## src/rtl/array_mem_pkg.sv

```systemverilog
// Shared definitions for Array-typed ports: default widths, the request field
// layout used by every producer/consumer, and the backing-store FSM states.
package array_mem_pkg;

    localparam int INT_N_DEF  = 8;
    localparam int ADDR_N_DEF = 8;

    typedef enum logic {
        ST_INIT = 1'b0,
        ST_RUN  = 1'b1
    } array_state_e;

    // Request side of an Array port; the response is a bare out0_do word.
    typedef struct packed {
        logic                  valid;
        logic                  we;
        logic [ADDR_N_DEF-1:0] addr;
        logic [INT_N_DEF-1:0]  di;
    } array_req_t;

    typedef struct packed {
        logic                 ready;
        logic [INT_N_DEF-1:0] dout;
    } array_rsp_t;

endpackage

```

## src/rtl/array_mem_spram.sv

```systemverilog
// Single-port synchronous RAM with a registered, write-first read port whose
// output register only updates when rd_en_i is high (so it holds otherwise).
module array_spram #(
    parameter int DW = 8,
    parameter int AW = 8
) (
    input  logic          clk,
    input  logic          rst,
    input  logic          we_i,
    input  logic          rd_en_i,
    input  logic [AW-1:0] addr_i,
    input  logic [DW-1:0] wdata_i,
    output logic [DW-1:0] rdata_o
);

    localparam int DEPTH = 1 << AW;

    logic [DW-1:0] mem_q [DEPTH];
    logic [DW-1:0] rdata_q;

    always_ff @(posedge clk) begin
        if (we_i) begin
            mem_q[addr_i] <= wdata_i;
        end
    end

    // A write returns its own data so back-to-back write/read sees fresh values.
    always_ff @(posedge clk) begin
        if (rst) begin
            rdata_q <= '0;
        end else if (rd_en_i) begin
            rdata_q <= we_i ? wdata_i : mem_q[addr_i];
        end
    end

    assign rdata_o = rdata_q;

endmodule

```

## src/rtl/array_mem.sv

```systemverilog
// Array-port backing store: after reset sweeps an identity table into the RAM,
// then serves one read or write request per cycle with one-cycle latency.
module array_mem
    import array_mem_pkg::*;
#(
    parameter int INT_N  = INT_N_DEF,
    parameter int ADDR_N = ADDR_N_DEF
) (
    input  logic              clk,
    input  logic              rst,
    input  logic              out0_valid,
    output logic              out0_ready,
    input  logic [ADDR_N-1:0] out0_addr,
    input  logic              out0_we,
    input  logic [INT_N-1:0]  out0_di,
    output logic [INT_N-1:0]  out0_do
);

    array_state_e      state_q, state_d;
    logic [ADDR_N-1:0] ptr_q, ptr_d;
    logic [INT_N-1:0]  init_data;
    logic              init_wr;
    logic              accept;
    logic              ram_we;
    logic [ADDR_N-1:0] ram_addr;
    logic [INT_N-1:0]  ram_wdata;

    // Init pattern is the pointer zero-extended or truncated to the word width.
    for (genvar gi = 0; gi < INT_N; gi++) begin : g_init_data
        if (gi < ADDR_N) begin : g_bit
            assign init_data[gi] = ptr_q[gi];
        end else begin : g_zero
            assign init_data[gi] = 1'b0;
        end
    end

    always_comb begin
        state_d = state_q;
        ptr_d   = ptr_q;
        case (state_q)
            ST_INIT: begin
                ptr_d = ptr_q + 1'b1;
                if (ptr_q == {ADDR_N{1'b1}}) begin
                    state_d = ST_RUN;
                end
            end
            ST_RUN: begin
                ptr_d = ptr_q;
            end
            default: begin
                state_d = ST_INIT;
            end
        endcase
    end

    always_ff @(posedge clk) begin
        if (rst) begin
            state_q <= ST_INIT;
            ptr_q   <= '0;
        end else begin
            state_q <= state_d;
            ptr_q   <= ptr_d;
        end
    end

    // Ready depends only on state and reset, never on valid.
    assign out0_ready = (state_q == ST_RUN) && !rst;
    assign accept     = out0_valid && out0_ready;
    assign init_wr    = (state_q == ST_INIT) && !rst;

    assign ram_we    = init_wr || (accept && out0_we);
    assign ram_addr  = init_wr ? ptr_q : out0_addr;
    assign ram_wdata = init_wr ? init_data : out0_di;

    array_spram #(
        .DW (INT_N),
        .AW (ADDR_N)
    ) u_ram (
        .clk     (clk),
        .rst     (rst),
        .we_i    (ram_we),
        .rd_en_i (accept),
        .addr_i  (ram_addr),
        .wdata_i (ram_wdata),
        .rdata_o (out0_do)
    );

endmodule

```

## config.mk

```make
export PLATFORM = asap7
export DESIGN_NAME = array_mem
export DESIGN_NICKNAME = d
export VERILOG_FILES = /design/src/rtl/array_mem_pkg.sv /design/src/rtl/array_mem_spram.sv /design/src/rtl/array_mem.sv
export SDC_FILE = /design/constraint.sdc
export NUM_CORES = 2
export LEC_CHECK = 0
export BUFFER_PORTS_ARGS = -buffer_cell BUFx2_ASAP7_75t_R
export CORE_MARGIN = 1.2
export CORE_UTILIZATION = 25
export CORNER = BC
export CTS_CLUSTER_SIZE = 14
export DETAILED_ROUTE_END_ITERATION = 8
export GPL_TIMING_DRIVEN = 0
export PLACE_DENSITY = 0.39
export SLEW_MARGIN = 20
export SYNTH_ARGS = -nofsm -noshare
export SYNTH_HDL_FRONTEND = slang
export SYNTH_HIERARCHICAL = 1
export SYNTH_MINIMUM_KEEP_SIZE = 0
export SYNTH_SLANG_ARGS = --single-unit
```

## constraint.sdc

```tcl
# times in ps, capacitances in fF
create_clock -name clk -period 1185 [get_ports clk]
set_input_delay 237 -clock clk [delete_from_list [all_inputs] [get_ports clk]]
set_output_delay 237 -clock clk [all_outputs]
set_load 0.5 [all_outputs]
```

==> qor.yml <==
worst_setup_path:
  crit_family: "buffers and inverters"
  crit_chain: "BUFx2 -> INVx2 -> NAND2x2 -> BUFx3 -> AO21x1 -> INVx2 -> BUFx2 -> BUFx2 -> AND3x1 -> BUFx2 -> AND2x2 -> BUFx2 -> AND2x2 -> BUFx3 -> NOR2x1 -> AO21x1"
  required_ps: 1273
  worstSetupStartpointType: "primary input"
  crit_type: "in -> reg"
  cpMostUsedCell: "BUFx2"
  crit_arrival_ps: 825
  crit_slowest_cell: "AO21x1"
  cp_slowest_stage_delay_ps: 62
  critPathMaxFanout: 10
  cp.buffers_inverters: 9
  crit_path_end_kind: "flip-flop"
global_routing:
  grt_pass1_wl_mm: 86.1
  grt_pass1_vias: 90777
  grtUsagem4_pct: 6.66
  grt_max_degree: 15
  track_usage_pct: 13.4
  use_m3_pct: 25.8
  overflow: 0
  grt_use_m2_pct: 29.4
  busiest_layer: "M2"
synth:
  synth.avg_cell_area_um2: 0.124
  yosysSeqAreaShare_pct: 43.2
  syn-num-nets: 11242
  yosysUniqueCellTypes: 29
  syn_area_mm2: 0.00140
  ys_warn_count: 33
  syn_inst: 11222
  yosys_register_bits: 2065
routing:
  vias: 116901
  routed_wl_mm: 69.9
  dr.pass1.iters: 8
  wl_per_cell_um: 5.70
  drt_iter0_drc: 3038
  viasPerCell: 9.53
  ant_nets: 0
  drc: 0
floorplanning:
  initial_utilization_pct: 25.1
  die_h_um: 77.1
  die_area_mm2: 0.00595
  fp-row-count: 276
  fp.coreArea_mm2: 0.00556
  die_w_um: 77.1
  io_pins: 29
layout:
  syn2layout_area_growth_pct: 7.36
  fin_util_pct: 26.9
  mostFrequentLayoutCells: "AO21x1 (2143), DFFHQNx1 (2065), NOR2x1 (1979), NAND2x1 (1106), INVx1 (1041)"
  drive_gt1_share_pct: 24.2
  nets: 11441
  diodes: 0
  final_common_cell: "AO21x1"
timing:
  hold_violations: 0
  fmax_mhz: 1360
  rsz0062_at_grt: "no"
  fin_crit_ps: 737
  setup_tns_ps: 0
  post-route-worst-setup-slack_ps: 448
  finalCritPeriodShare_pct: 62.2
  final_max_slew_viol_count: 0
  worst_pin_slew_ps: 154
  setup_violations: 0
  max-slew-margin-rel_pct: 51.8
  fin_skew_ps: 14.7
clocking:
  htreeDepth: 4
  cts_sinks: 2065
  clockBufferDepth: 4
  cts_resized: 0
  cts_tree: "built"
  cts_hold_buf: 0
  numCtsBuffers: 169
  cts_root_buffer: "BUFx16f"
  clk_latency_ps: 109
  clk_pin_slew_ps: 13
  post-cts-setup-buffers: 0
run_status:
  status: "completed"
power:
  p_leak_nw: 963
  power_mw: 7.48
  peakVddDrop_mv: 2.06
  powerDensity_mw_per_mm2: 4990
placement:
  dp_hpwl_mm: 51.0
  post-place-ws_ps: 357
  gp_congestion: 0.669
  portBuffers: 28
job:
  drv_cap: 0
min_path:
  hold_class: "reg -> reg"
worst min-delay path: stages (launching register included):
cell and delay (ps):
DFFHQNx1 35, INVx1 7, AO21x1 15
flip-flops by register name, summed over array words and instances (netlist names):
name / cells
state_q: 1
u_ram/mem_q: 2048
init_data: 8
u_ram/rdata_o: 8
power breakdown:
group	internal, mW	switching (mW)
Combinational	0.568	0.732
Clock	1.90	1.09
Sequential	3.01	0.177
Total	5.48	2.00
Yosys cell counts:
cell / number / area [µm²]
AND2x2: 83 / 7.26
AND2x4: 45 / 6.56
AND3x1: 220 / 19.2
AND4x1: 41 / 4.18
AND5x1: 3 / 0.350
AO21x1: 2143 / 187
AO22x1: 8 / 1.05
AO32x1: 3 / 0.350
AOI21x1: 1 / 0.117
BUFx12f: 3 / 0.787
BUFx2: 878 / 64.0
BUFx3: 176 / 15.4
BUFx4f: 9 / 1.05
BUFx6f: 15 / 2.19
DFFHQNx1: 2065 / 602
INVx1: 1041 / 45.5
INVx2: 4 / 0.233
NAND2x1: 1106 / 96.8
NAND2x2: 1 / 0.146
NOR2x1: 1979 / 173
OA211x2: 1023 / 119
OA21x2: 63 / 6.43
OA33x2: 240 / 35.0
OAI21x1: 1 / 0.117
OR2x2: 10 / 0.875
OR3x1: 48 / 4.20
OR4x1: 7 / 0.714
OR5x1: 3 / 0.350
XOR2x2: 3 / 0.481
worst paths after layout:
kind                                startpoint                             to  slack [ps]  cells past startpoint
setup / recovery                           rst  u_ram/mem_q[216][5]$_DFFE_PP_         448                     16
hold reg to reg   u_ram/mem_q[28][4]$_DFFE_PP_   u_ram/mem_q[28][4]$_DFFE_PP_          45                      2
hold / removal    u_ram/mem_q[28][4]$_DFFE_PP_   u_ram/mem_q[28][4]$_DFFE_PP_          45                      2
setup reg to reg            state_q$_SDFF_PP0_  u_ram/mem_q[216][5]$_DFFE_PP_         569                     14
through the flow:
step	hold slack (ps)	std cells	cell area [µm²]
after global routing	46.2	12264	1500
after detailed placement	44.7	12080	1420
after global placement	44.7	12080	1420
after CTS	45.5	12264	1500
after floorplan	43.6	11222	1400
final	45.3	12264	1500
final cells by class:
| class | instances | area (µm²) |
|---|---|---|
| fill | 24498 | 4060 |
| multi-input combinational | 7031 | 664 |
| sequential | 2065 | 602 |
| buffer | 1081 | 83.4 |
| clock buffer | 175 | 73.8 |
| inverter | 1045 | 45.8 |
| tap | 830 | 24.2 |
| clock inverter | 9 | 2.60 |
| timing repair buffer | 28 | 2.04 |
cell families (layout without fill, tap and decap cells):
logic type	after synthesis	count (layout)	synth area share [%]
compound gates	3482	3482	25.1
xor+xnor	3	3	0.0345
buf+inv	2126	2338	9.26
flops	2065	2065	43.2
simple gates	3546	3546	22.5
routing by layer:
metal  vias up  wire (µm)
M7           -        185
M6          27        171
M5          72       2640
M4        1111       9340
M3        9887      31500
M2       68234      26100
M1       37570          -
(Power assumes the default switching activity.)
